--- config.mk ---
export PLATFORM = asap7
export DESIGN_NAME = seq_onehot_decoder
export DESIGN_NICKNAME = d
export VERILOG_FILES = /design/src/rtl/dec_pkg.sv /design/src/rtl/onehot_therm_enc.sv /design/src/rtl/seq_onehot_decoder.sv
export SDC_FILE = /design/constraint.sdc
export NUM_CORES = 1
export LEC_CHECK = 0
export CAP_MARGIN = 20
export CORE_UTILIZATION = 45
export CORNER = WC
export DETAILED_ROUTE_END_ITERATION = 8
export DONT_BUFFER_PORTS = 1
export GPL_ROUTABILITY_DRIVEN = 0
export PLACE_DENSITY = 0.6
export SETUP_SLACK_MARGIN = 50.0
export SYNTH_ARGS = -nofsm -noshare
export SYNTH_HDL_FRONTEND = slang
export SYNTH_SLANG_ARGS = --single-unit
export TNS_END_PERCENT = 5
--- constraint.sdc ---
# times in ps, capacitances in fF
create_clock -name clk -period 362 [get_ports clk]
set_clock_uncertainty 10 [all_clocks]
set_input_delay 0 -clock clk [delete_from_list [all_inputs] [get_ports clk]]
set_output_delay 0 -clock clk [all_outputs]
set_load 0.5 [all_outputs]
--- src/rtl/dec_pkg.sv ---
// Shared types and constants for the registered one-hot/thermometer decoder.
// Imported by onehot_therm_enc and seq_onehot_decoder.
package dec_pkg;

    typedef enum logic {
        IDLE   = 1'b0,
        ACTIVE = 1'b1
    } dec_state_e;

    localparam logic MODE_ONEHOT = 1'b0;
    localparam logic MODE_THERM  = 1'b1;

    localparam int ERR_CNT_W = 8;

endpackage

--- src/rtl/onehot_therm_enc.sv ---
// Combinational select encoder: binary index -> one-hot or thermometer vector,
// plus a flag for indices beyond the number of output lines.
module onehot_therm_enc
    import dec_pkg::*;
#(
    parameter int IN_W    = 3,
    parameter int NUM_OUT = 8
) (
    input  logic [IN_W-1:0]    sel,
    input  logic               mode,
    output logic [NUM_OUT-1:0] vec,
    output logic               range_err
);

    // Out-of-range selects produce an all-zero vector so nothing downstream strobes.
    always_comb begin
        range_err = (int'(sel) >= NUM_OUT);
        vec       = '0;
        if (!range_err) begin
            for (int i = 0; i < NUM_OUT; i++) begin
                if (mode == MODE_THERM) begin
                    vec[i] = (i <= int'(sel));
                end else begin
                    vec[i] = (i == int'(sel));
                end
            end
        end
    end

endmodule

--- src/rtl/seq_onehot_decoder.sv ---
// Registered select decoder with valid/ready input and programmable hold time.
// Optional macro DEC_ERR_CNT_EN adds a saturating err_count output.
module seq_onehot_decoder
    import dec_pkg::*;
#(
    parameter int IN_W         = 3,
    parameter int NUM_OUT      = 8,
    parameter int PULSE_CYCLES = 1
) (
    input  logic               clk,
    input  logic               rst,
    input  logic               en,
    input  logic               in_valid,
    output logic               in_ready,
    input  logic [IN_W-1:0]    in_sel,
    input  logic               in_mode,
    output logic [NUM_OUT-1:0] out,
    output logic               out_valid,
    output logic               err,
    output logic               busy
`ifdef DEC_ERR_CNT_EN
    ,
    output logic [ERR_CNT_W-1:0] err_count
`endif
);

    localparam int CNT_W = $clog2(PULSE_CYCLES + 1);

    dec_state_e         state_q, state_d;
    logic [CNT_W-1:0]   cnt_q, cnt_d;
    logic [NUM_OUT-1:0] out_q, out_d;
    logic               out_valid_q, out_valid_d;
    logic               err_q, err_d;

    logic [NUM_OUT-1:0] enc_vec;
    logic               enc_range_err;
    logic               accept;

    onehot_therm_enc #(
        .IN_W    (IN_W),
        .NUM_OUT (NUM_OUT)
    ) u_enc (
        .sel       (in_sel),
        .mode      (in_mode),
        .vec       (enc_vec),
        .range_err (enc_range_err)
    );

    // Ready on the final hold cycle too, so back-to-back requests leave no zero gap.
    always_comb begin
        in_ready = 1'b0;
        if (!rst && en) begin
            case (state_q)
                IDLE:    in_ready = 1'b1;
                ACTIVE:  in_ready = (cnt_q == '0);
                default: in_ready = 1'b1;
            endcase
        end
    end

    assign accept = in_valid && in_ready;

    always_comb begin
        state_d     = IDLE;
        cnt_d       = '0;
        out_d       = '0;
        out_valid_d = 1'b0;
        err_d       = 1'b0;
        if (en) begin
            if (accept) begin
                if (enc_range_err) begin
                    err_d = 1'b1;
                end else begin
                    state_d     = ACTIVE;
                    cnt_d       = CNT_W'(PULSE_CYCLES - 1);
                    out_d       = enc_vec;
                    out_valid_d = 1'b1;
                end
            end else if (state_q == ACTIVE && cnt_q != '0) begin
                state_d     = ACTIVE;
                cnt_d       = cnt_q - 1'b1;
                out_d       = out_q;
                out_valid_d = 1'b1;
            end
        end
    end

    always_ff @(posedge clk) begin
        if (rst) begin
            state_q     <= IDLE;
            cnt_q       <= '0;
            out_q       <= '0;
            out_valid_q <= 1'b0;
            err_q       <= 1'b0;
        end else begin
            state_q     <= state_d;
            cnt_q       <= cnt_d;
            out_q       <= out_d;
            out_valid_q <= out_valid_d;
            err_q       <= err_d;
        end
    end

`ifdef DEC_ERR_CNT_EN
    logic [ERR_CNT_W-1:0] err_count_q, err_count_d;

    // Counts in step with the err register so the count and pulse appear together.
    always_comb begin
        err_count_d = err_count_q;
        if (err_d && err_count_q != {ERR_CNT_W{1'b1}}) begin
            err_count_d = err_count_q + 1'b1;
        end
    end

    always_ff @(posedge clk) begin
        if (rst) begin
            err_count_q <= '0;
        end else begin
            err_count_q <= err_count_d;
        end
    end

    assign err_count = err_count_q;
`endif

    assign out       = out_q;
    assign out_valid = out_valid_q;
    assign err       = err_q;
    assign busy      = (state_q == ACTIVE);

endmodule

Word level (Yosys, flattened, before mapping)
Cells that the tools add are included.
{"block": "totals", "output_inout_bits": 12, "inputBits": 8, "elab_cells": 44, "ff_bits": 10}
{"block": "op_classes", "eq_ne": 8, "addsub": 1, "reduce_logical": 7, "bitwise": 4, "magnitude_cmp": 7, "mux": 14}
{"op": "$mux W8", "count": 2}
{"op": "$eq A3 B3 Y1 const A", "count": 4}
{"op": "$le A3 B3 Y1 const A", "count": 4}
{"op": "$mux W1", "count": 11}
{"op": "$eq A2 B3 Y1 const A", "count": 2}
{"op": "$le A2 B3 Y1 const A", "count": 2}
{"op": "$not A1 Y1", "count": 4}
{"op": "$reduce_or A4 Y1", "count": 1}
{"op": "$eq A1 B3 Y1 const A", "count": 1}
{"op": "$le A1 B3 Y1 const A", "count": 1}
{"op": "$logic_and A1 B1 Y1", "count": 3}
{"op": "$logic_not A3 Y1", "count": 1}
{"op": "$ne A2 B2 Y1 const B", "count": 1}
{"op": "$pmux W1 S2", "count": 1}
{"op": "$reduce_or A2 Y1", "count": 1}
{"op": "$logic_not A1 Y1", "count": 1}
{"op": "$sub A1 B1 Y1 const B", "count": 1}

Depth between registers and ports, before layout
Gate-level depths: netlist (run 1).
{"block": "logic_depth", "depth_word": 5, "mapped_depth": 5, "depth_no_buf": 4}

Modules after synthesis
A second synthesis (run 1) with hierarchy kept.
{"block": "unflattened", "cells_unflattened": 70, "area_unflattened_um2": 8.223}
{"mod": "seq_onehot_decoder", "instances": 1, "area_per_inst_um2": 6.284, "seq_area_each_um2": 3.208, "cells_per_inst": 48}
{"mod": "onehot_therm_enc", "instances": 1, "area_per_inst_um2": 1.939, "seq_area_each_um2": 0.000, "cells_per_inst": 22}

Worst setup path before layout (run 1)
No wires, ideal clock.
{"block": "synth_path", "path_type": "register to register", "from": "reg, netlist name out_valid", "to": "reg out_q[0], in the netlist out[0]", "setup_ps": 27.3, "path_slack_ps": 76.4, "path_stages_with_launch": 6, "t_arrival_ps": 248.3, "path_cell_list": "DFFHQNx1 > OR2x2 > AND3x1 > BUFx6f > AO32x1 > BUFx3"}
{"item": "to (signal assigned)", "line": "seq_onehot_decoder.sv:98", "rtl": "out_q <= out_d;"}
{"item": "to (decl)", "line": "seq_onehot_decoder.sv:31", "rtl": "logic [NUM_OUT-1:0] out_q, out_d;"}

==> results.py, run 1 <==
metrics = {
    "outcome": {
        "status": "complete, no violations",
    },
    "setup_path": {
        "worstSetupEndpointType": "flip-flop",
        "cp-start-kind": "flip-flop",
        "crit_top_cell": "BUFx2",
        "cp_max_fo": 4,
        "worstSetupPathType": "reg -> reg",
        "cp_cell_sequence": "OR2x2, AND5x1, BUFx2, OA21x2, BUFx2",
        "worst_ep_required_time_ps": 392,
        "cp_slowest_cell": "DFFHQNx1",
        "slowest_delay_ps": 90,
        "cp.arrival_ps": 332,
    },
    "global_route": {
        "grt_pass1_vias": 508,
        "grt_busiest_layer": "M2",
        "m2_usage_pct": 10.3,
        "globalRoutem4Util_pct": 3.34,
        "grtUsageTotal_pct": 5.11,
        "overflow": 0,
        "gr-usage-m3_pct": 8.61,
        "grt_max_degree": 8,
        "grt_pass1_wl_um": 220,
    },
    "sta": {
        "tightest_slew_ps": 54.6,
        "post-route-period-util_pct": 83.5,
        "finalCriticalPeriod_ps": 302,
        "rsz0062_at_grt": "false",
        "hold_viol": 0,
        "finalWorstSetupSlack_ps": 59.8,
        "slew_viol_final": 0,
        "relSlewSlack_pct": 82.9,
        "finalSetupViolCount": 0,
        "max_freq_mhz": 3310,
        "final.setup.tns_ps": 0,
    },
    "final_layout": {
        "drive_above_1_share_pct": 50.0,
        "diodes": 0,
        "fill_cells": 89,
        "ff_latch_area_sq_um": 2.92,
        "syn2layout_area_growth_pct": 26.4,
        "multi_input_area_sq_um": 3.19,
        "nNetsFinal": 92,
    },
    "floorplan": {
        "rows": 14,
        "dieArea_sq_um": 36.8,
        "io_pins": 20,
        "coreArea_sq_um": 15.1,
        "die_w_um": 6.07,
        "dieHeight_um": 6.07,
        "start_util_pct": 49.3,
    },
    "synth": {
        "synth_comb_area_leader": "simple AND/OR/NAND/NOR gates",
        "ys_seq_elements": 10,
        "yosys.area_share.simple_pct": 21.9,
        "synth_xor_area_share_pct": 0,
        "yosysSeqAreaShare_pct": 39.1,
        "synth.cell_area_sq_um": 7.45,
        "synth_compound_area_share_pct": 20.9,
        "yosysTopAreaCellShare_pct": 39.1,
        "synth_cell_type_count": 17,
        "avgSynthCellArea_sq_um": 0.116,
        "synth_area_leaders": "DFFHQNx1, AND2x2, OA21x2",
        "synth_cells": 64,
        "yosysTopAreaCell": "DFFHQNx1",
        "synth_adder_area_share_pct": 0,
        "yosysWarnings": 1,
    },
    "worst_hold_path": {
        "min_path_type": "in -> reg",
    },
    "run": {
        "maxCapViolations": 0,
    },
    "detailed_routing": {
        "drt_iter0_drc": 7,
        "drtAntennaViolNets": 0,
        "route.detailed.drc": 0,
        "viasPerCell": 5.07,
        "routed_wl_um": 139,
        "wl_per_cell_um": 1.26,
        "vias": 558,
        "drt_first_pass_iters": 2,
    },
    "clock_tree": {
        "clk_latency_ps": 57,
        "cts_resized": 0,
        "path_clk_slew_ps": 27,
        "numCtsBuffers": 3,
        "cts_tree": "built",
        "htreeDepth": 1,
        "clockRootBuffer": "BUFx2",
        "numClockSinks": 10,
        "cts.path.max_buffers": 2,
    },
    "power": {
        "ir_drop_mv": 1.56,
        "power_density_nw_per_um2": 5240,
        "leakage_nw": 119,
        "power_mw": 0.0493,
    },
    "placed_design": {
        "port_buffers": 0,
        "dp_slack_ps": 91.9,
        "dpl.hpwl_um": 102,
    },
}
[what timing repair did]
action	in CTS	in global routing
endpoints found under the hold margin	9	0
hold buffers	19	0
setup buffers	0	2
endpoints found under the setup margin	0	2
[registers in the layout, indices dropped and copies added, names as in the netlist]
register / cells
cnt_q: 1
out_valid: 1
out: 8
[power by group]
part	leakage, nW	switching [mW]	total (mW)	internal, mW
clock network	2.83	0.00790	0.0145	0.00662
registers	26.4	0.000401	0.0269	0.0265
logic	89.7	0.00338	0.00786	0.00439
total	119	0.0117	0.0493	0.0375
[worst max-delay path, delay by kind of cell (launching register included)]
family,cells,cell delay (ps)
DFF,1,90
AOI/OAI and AO/OA,1,28
and+or+nand+nor,2,105
buffers and inverters,2,52
[layout by cell type (no fill, tap or decap)]
master / n
NOR2x1: 2
AO32x1: 4
NAND2x1: 1
BUFx2: 24
OR2x2: 2
INVx1: 11
DFFHQNx1: 10
OA21x2: 6
TIELOx1: 2
AO22x1: 1
AND2x2: 7
INVx4: 2
AO21x1: 4
AND5x1: 2
AND3x1: 4
[cell type report]
| type | count | share of cell area [%] |
|---|---|---|
| Tie cell | 2 | 0.929 |
| Inverter | 13 | 6.97 |
| Multi-Input combinational cell | 33 | 33.9 |
| Timing Repair Buffer | 21 | 16.3 |
| Clock buffer | 3 | 2.32 |
| Sequential cell | 10 | 31.0 |
| Tap cell | 28 | 8.67 |
[cells in the mapped netlist]
master,instances
TIELOx1,1
AND2x2,7
AO21x1,4
OR2x2,2
INVx1,11
BUFx3,4
AND5x1,2
AO22x1,1
NAND2x1,1
OA21x2,6
DFFHQNx1,10
BUFx6f,1
INVx4,2
AND3x1,4
NOR2x1,2
BUFx2,2
AO32x1,4
[layer usage]
metal	vias to the layer above	wire (um)
M5	0	9
M6	0	0
M3	43	53
M1	239	-
M2	263	51
M7	-	0
M4	13	24
[path summary, 6_finish.rpt]
| kind | from | slack, ps | cells past startpoint | endpoint |
|---|---|---|---|---|
| hold reg to reg | out[0] | 97 | 2 | out[0] |
| hold / removal | in_mode | 1 | 3 | out[1] |
| setup reg to reg | out_valid | 60 | 5 | out[6] |
| setup / recovery | out_valid | 60 | 5 | out[6] |
[cell families after synthesis]
group                  Yosys count
AO/OA/AOI/OAI                   15
other                            1
buffers and inverters           20
flip-flops                      10
AND/OR/NAND/NOR                 18
[through the flow]
step	utilization [%]	cell area, sq um	cells	hold WS, ps
5_1_grt	62.4	9.42	110	1.49
2_1_floorplan	-	7.49	65	7.14
4_1_cts	61.4	9.27	108	0.194
3_5_place_dp	50.8	7.67	86	7.79
6_report	62.4	9.42	110	1.35
3_3_place_gp	50.8	7.67	86	7.02
No activity file was read; power rests on OpenSTA's default activity.
==> run 2, diff against run 1 <==
--- a/config.mk
+++ b/config.mk
@@ -11,7 +11,7 @@
 export DETAILED_ROUTE_END_ITERATION = 8
 export DONT_BUFFER_PORTS = 1
 export GPL_ROUTABILITY_DRIVEN = 0
-export PLACE_DENSITY = 0.6
+export PLACE_DENSITY = 0.62
 export SETUP_SLACK_MARGIN = 50.0
 export SYNTH_ARGS = -nofsm -noshare
 export SYNTH_HDL_FRONTEND = slang
==> constraint.sdc (replaced) <==
# times in ps, capacitances in fF
create_clock -name clk -period 265 [get_ports clk]
set_clock_uncertainty 10 [all_clocks]
set_input_delay 0 -clock clk [delete_from_list [all_inputs] [get_ports clk]]
set_output_delay 0 -clock clk [all_outputs]
set_load 0.5 [all_outputs]
==> results.py, run 2 (synthesis results as in run 1) <==
metrics = {
    "power": {
        "leakage_nw": 124,
        "power_density_nw_per_um2": 7760,
        "pwr-share-comb_pct": 16.3,
        "p_sw_share_pct": 24.1,
        "p_sw_mw": 0.0183,
        "ir_drop_mv": 2.47,
        "power_mw": 0.0759,
        "p_int_mw": 0.0575,
        "p_clk_share_pct": 35.5,
        "pwr-share-seq_pct": 48.2,
    },
    "final_layout": {
        "fill_cells": 91,
        "drive_above_1_share_pct": 54.3,
        "layout.cells.non_filler": 109,
        "diodes": 0,
        "postLayoutCoreUtil_pct": 64.8,
        "syn2layout_area_growth_pct": 31.3,
        "final_cell_mix": "BUFx2, INVx1, DFFHQNx1, AND2x2, OA21x2",
        "nNetsFinal": 90,
        "final_common_cell": "BUFx2",
        "final_cell_area_sq_um": 9.78,
        "largest_reg_flops": 8,
    },
    "floorplan": {
        "coreArea_sq_um": 15.1,
        "dieArea_sq_um": 36.8,
        "io_pins": 20,
        "start_util_pct": 49.3,
        "die_w_um": 6.07,
        "dieHeight_um": 6.07,
        "rows": 14,
    },
    "clock_tree": {
        "path_clk_slew_ps": 33,
        "numClockSinks": 10,
        "clk_latency_ps": 58,
        "cts.path.max_buffers": 2,
        "htreeDepth": 1,
        "clockRootBuffer": "BUFx2",
        "numCtsBuffers": 3,
        "cts_tree": "built",
    },
    "detailed_routing": {
        "drt_first_pass_iters": 1,
        "route.detailed.drc": 0,
        "dr_wl_m3_um": 57,
        "drtAntennaViolNets": 0,
        "viasPerCell": 5.34,
        "vias": 582,
        "drt-m2-wl_um": 56,
        "dr_wl_m4_um": 20,
        "drt_iter0_drc": 0,
        "routed_wl_um": 141,
        "wl_per_cell_um": 1.29,
    },
    "global_route": {
        "grt_max_degree": 8,
        "grtUsageTotal_pct": 5.07,
        "grt_pass1_wl_um": 234,
        "overflow": 0,
        "grt_pass1_vias": 570,
    },
    "placed_design": {
        "dp_cells": 90,
        "port_buffers": 0,
        "placed_area_sq_um": 7.96,
        "dpl.hpwl_um": 108,
    },
    "sta": {
        "slew_viol_final": 0,
        "finalWorstSetupSlack_ps": -7.11,
        "hold_viol": 0,
        "post-route-period-util_pct": 103,
        "relSlewSlack_pct": 84.3,
        "final.setup.tns_ps": -30.7,
        "rsz0062_at_grt": "true",
        "finalSetupViolCount": 5,
        "tightest_slew_ps": 50.2,
        "max_freq_mhz": 3670,
        "finalCriticalPeriod_ps": 272,
    },
    "outcome": {
        "status": "finished with violations",
        "failed_checks": "setup timing",
    },
    "setup_path": {
        "slowest_delay_ps": 85,
        "worst_ep_required_time_ps": 255,
        "worstSetupEndpointType": "output pin",
        "cp_max_fo": 4,
        "crit_path_start": "out_valid",
        "cp_slowest_cell": "DFFHQNx1",
        "worstSetupPathType": "reg -> out",
        "reg2reg_from": "cnt_q",
        "cp_cell_sequence": "OR2x2, AND3x4, BUFx6f",
        "cp-start-kind": "flip-flop",
        "cp.arrival_ps": 262,
    },
    "run": {
        "maxCapViolations": 0,
    },
    "worst_hold_path": {
        "min_path_type": "in -> reg",
        "hp-start": "in_valid",
    },
}
==> run 2: per-layer routing <==
layer / GRT usage (%) / up-vias / share of wire [%]
M7: 0 / - / 0
M6: 0 / 0 / 0
M5: 1.10 / 0 / 3.5
M4: 3.94 / 10 / 14
M3: 9.16 / 43 / 40
M2: 10.8 / 293 / 40
M1: - / 236 / -
==> run 2: critical path: cells and delay by family, from the launching register on <==
family                 cells  cell delay (ps)
AND/OR/NAND/NOR            2               93
flip-flops                 1               85
buffers and inverters      1               25
==> run 2: layout make-up <==
| class | instances | area (sq um) | area share, % |
|---|---|---|---|
| repair buffers | 19 | 1.52 | 15.5 |
| multi-input cells | 33 | 3.44 | 35.2 |
| clock buffers | 4 | 0.335 | 3.43 |
| tie cells | 2 | 0.0875 | 0.894 |
| well taps | 28 | 0.816 | 8.35 |
| inverters | 13 | 0.671 | 6.86 |
| flip-flops and latches | 10 | 2.92 | 29.8 |
==> run 2: power groups by stage <==
stage	Combinational [mW]	Sequential (mW)	Clock, mW
floorplan	0.00740	0.0380	0
global placement	0.00715	0.0380	0
detailed placement	0.00715	0.0380	0
CTS	0.0122	0.0366	0.0270
global route	0.0131	0.0366	0.0282
finish	0.0124	0.0366	0.0269
==> run 2: what timing repair did <==
action                                 4_1_cts  5_1_grt
setup endpoints to repair                   12       12
gates resized for setup                      6        5
setup buffers                                3        0
endpoints found under the hold margin        9        0
hold buffers                                12        0
pin swaps                                    2        4
==> run 2: final timing paths <==
| path | endpoint | slack (ps) | depth (start not counted) |
|---|---|---|---|
| setup / recovery | in_ready | -7 | 3 |
| hold / removal | out[1] | 4 | 3 |
| setup reg to reg | out[3] | -6 | 4 |
| hold reg to reg | out[2] | 89 | 2 |
==> run 2: per-stage QoR <==
step | hold WS, ps | worst slack [ps]
detailed placement | 7.31 | 0.0435
finish | 4.20 | -7.11
global route | 5.47 | -13.1
global placement | 7.18 | 1.67
floorplan | 7.14 | -19.3
CTS | 4.20 | -7.57
==> run 3, diff against run 2 <==
--- a/config.mk
+++ b/config.mk
@@ -6,6 +6,7 @@
 export NUM_CORES = 1
 export LEC_CHECK = 0
 export CAP_MARGIN = 20
+export CORE_MARGIN = 0.75
 export CORE_UTILIZATION = 45
 export CORNER = WC
 export DETAILED_ROUTE_END_ITERATION = 8
==> results.py, run 3 (synthesis results as in run 1) <==
metrics = {
    "setup_path": {
        "cp-start-kind": "flip-flop",
        "worstSetupPathType": "reg -> reg",
        "cp_slowest_cell": "DFFHQNx1",
        "cp_max_fo": 4,
        "worst_ep_required_time_ps": 308,
        "cp.arrival_ps": 308,
        "slowest_delay_ps": 82,
        "worstSetupEndpointType": "flip-flop",
        "cp_cell_sequence": "OR2x2, AND3x4, BUFx2, AO32x1",
    },
    "sta": {
        "finalWorstSetupSlack_ps": -0.796,
        "tightest_slew_ps": 50.7,
        "relSlewSlack_pct": 84.2,
        "slew_viol_final": 0,
        "hold_viol": 0,
        "post-route-period-util_pct": 100,
        "whs_ps": 3.62,
        "max_freq_mhz": 3760,
        "finalCriticalPeriod_ps": 266,
        "finalSetupViolCount": 2,
        "final.setup.tns_ps": -1.48,
        "rsz0062_at_grt": "true",
    },
    "final_layout": {
        "layout.cells.non_filler": 107,
        "multi_input_area_sq_um": 3.32,
        "largest_reg_flops": 8,
        "drive_above_1_share_pct": 50.6,
        "final_common_cell": "BUFx2",
        "fill_cells": 89,
        "syn2layout_area_growth_pct": 26.4,
        "nNetsFinal": 89,
        "final_cell_mix": "BUFx2, INVx1, DFFHQNx1, AND2x2, OA21x2",
        "diodes": 0,
        "ff_latch_area_sq_um": 2.92,
        "final_cell_area_sq_um": 9.42,
    },
    "outcome": {
        "failed_checks": "setup timing",
        "status": "finished with violations",
    },
    "global_route": {
        "grt_busiest_layer": "M3",
        "overflow": 0,
        "grt_pass1_vias": 541,
        "gr-usage-m3_pct": 11.3,
        "grtUsageTotal_pct": 5.96,
        "globalRoutem4Util_pct": 3.86,
        "grt_pass1_wl_um": 212,
        "m2_usage_pct": 10.7,
        "grt_max_degree": 8,
    },
    "clock_tree": {
        "path_clk_slew_ps": 27,
        "numClockSinks": 10,
        "numCtsBuffers": 3,
        "htreeDepth": 1,
        "clk_latency_ps": 57,
        "clockRootBuffer": "BUFx2",
        "cts_tree": "built",
        "cts.path.max_buffers": 2,
    },
    "run": {
        "maxCapViolations": 0,
    },
    "detailed_routing": {
        "drt_first_pass_iters": 2,
        "vias": 544,
        "routed_wl_um": 125,
        "viasPerCell": 5.08,
        "route.detailed.drc": 0,
        "wl_per_cell_um": 1.17,
        "drtAntennaViolNets": 0,
        "drt_iter0_drc": 7,
    },
    "placed_design": {
        "port_buffers": 0,
        "dpl.hpwl_um": 96.3,
        "dp_cells": 89,
        "placed_area_sq_um": 7.89,
    },
    "power": {
        "power_mw": 0.0684,
        "leakage_nw": 115,
        "ir_drop_mv": 1.58,
        "power_density_nw_per_um2": 7270,
    },
    "floorplan": {
        "start_util_pct": 48.7,
        "die_w_um": 5.57,
        "dieArea_sq_um": 31.0,
        "rows": 14,
        "dieHeight_um": 5.57,
        "io_pins": 20,
        "coreArea_sq_um": 15.3,
    },
    "worst_hold_path": {
        "min_path_type": "in -> reg",
    },
}
-- run 3: cell types whose count changed in the layout (fill, tap and decap cells not counted), sizes merged --
cell	delta
BUF	-2
-- run 3: worst paths after layout --
check	startpoint	slack (ps)	end	depth (start not counted)
max	out_valid	-0.8	out[0]	4
min	rst	4	out[2]	4
max reg2reg	out_valid	-0.8	out[0]	4
min reg2reg	out[3]	87	out[3]	2
-- run 3: timing repair --
action | in CTS | in global routing
endpoints found under the hold margin | 9 | 0
hold buffers | 12 | 0
cloned | 0 | 0
gates resized for setup | 5 | 1
pin swaps | 2 | 2
endpoints found under the setup margin | 10 | 12
setup buffers | 3 | 0
-- run 3: metal layers --
layer	vias to the layer above	routed length (um)
M1	233	-
M2	265	44
M3	31	53
M4	15	16
M5	0	10
M6	0	0
M7	-	0
-- run 3: critical path, delay by kind of cell, from the launching register on --
| kind | cells | cell delay [ps] |
|---|---|---|
| buffers and inverters | 1 | 34 |
| AOI/OAI and AO/OA | 1 | 45 |
| and+or+nand+nor | 2 | 91 |
| DFF | 1 | 82 |
-- run 3: final cells by class --
cell class / count / area share [%]
timing repair buffer: 18 / 14.9
tie: 2 / 0.929
multi-input combinational: 33 / 35.3
tap: 28 / 8.67
sequential: 10 / 31.0
clock buffer: 3 / 2.32
inverter: 13 / 6.97
-- run 3: power by group --
part | switching (mW) | internal (mW)
logic | 0.00500 | 0.00674
clock network | 0.0109 | 0.00905
registers | 0.000449 | 0.0362
-- run 3: through the flow --
step	utilization [%]	worst slack (ps)
floorplan	-	-19.3
global placement	51.5	1.94
detailed placement	51.5	-2.00
CTS	61.4	-1.92
global route	61.5	-12.3
finish	61.5	-0.796
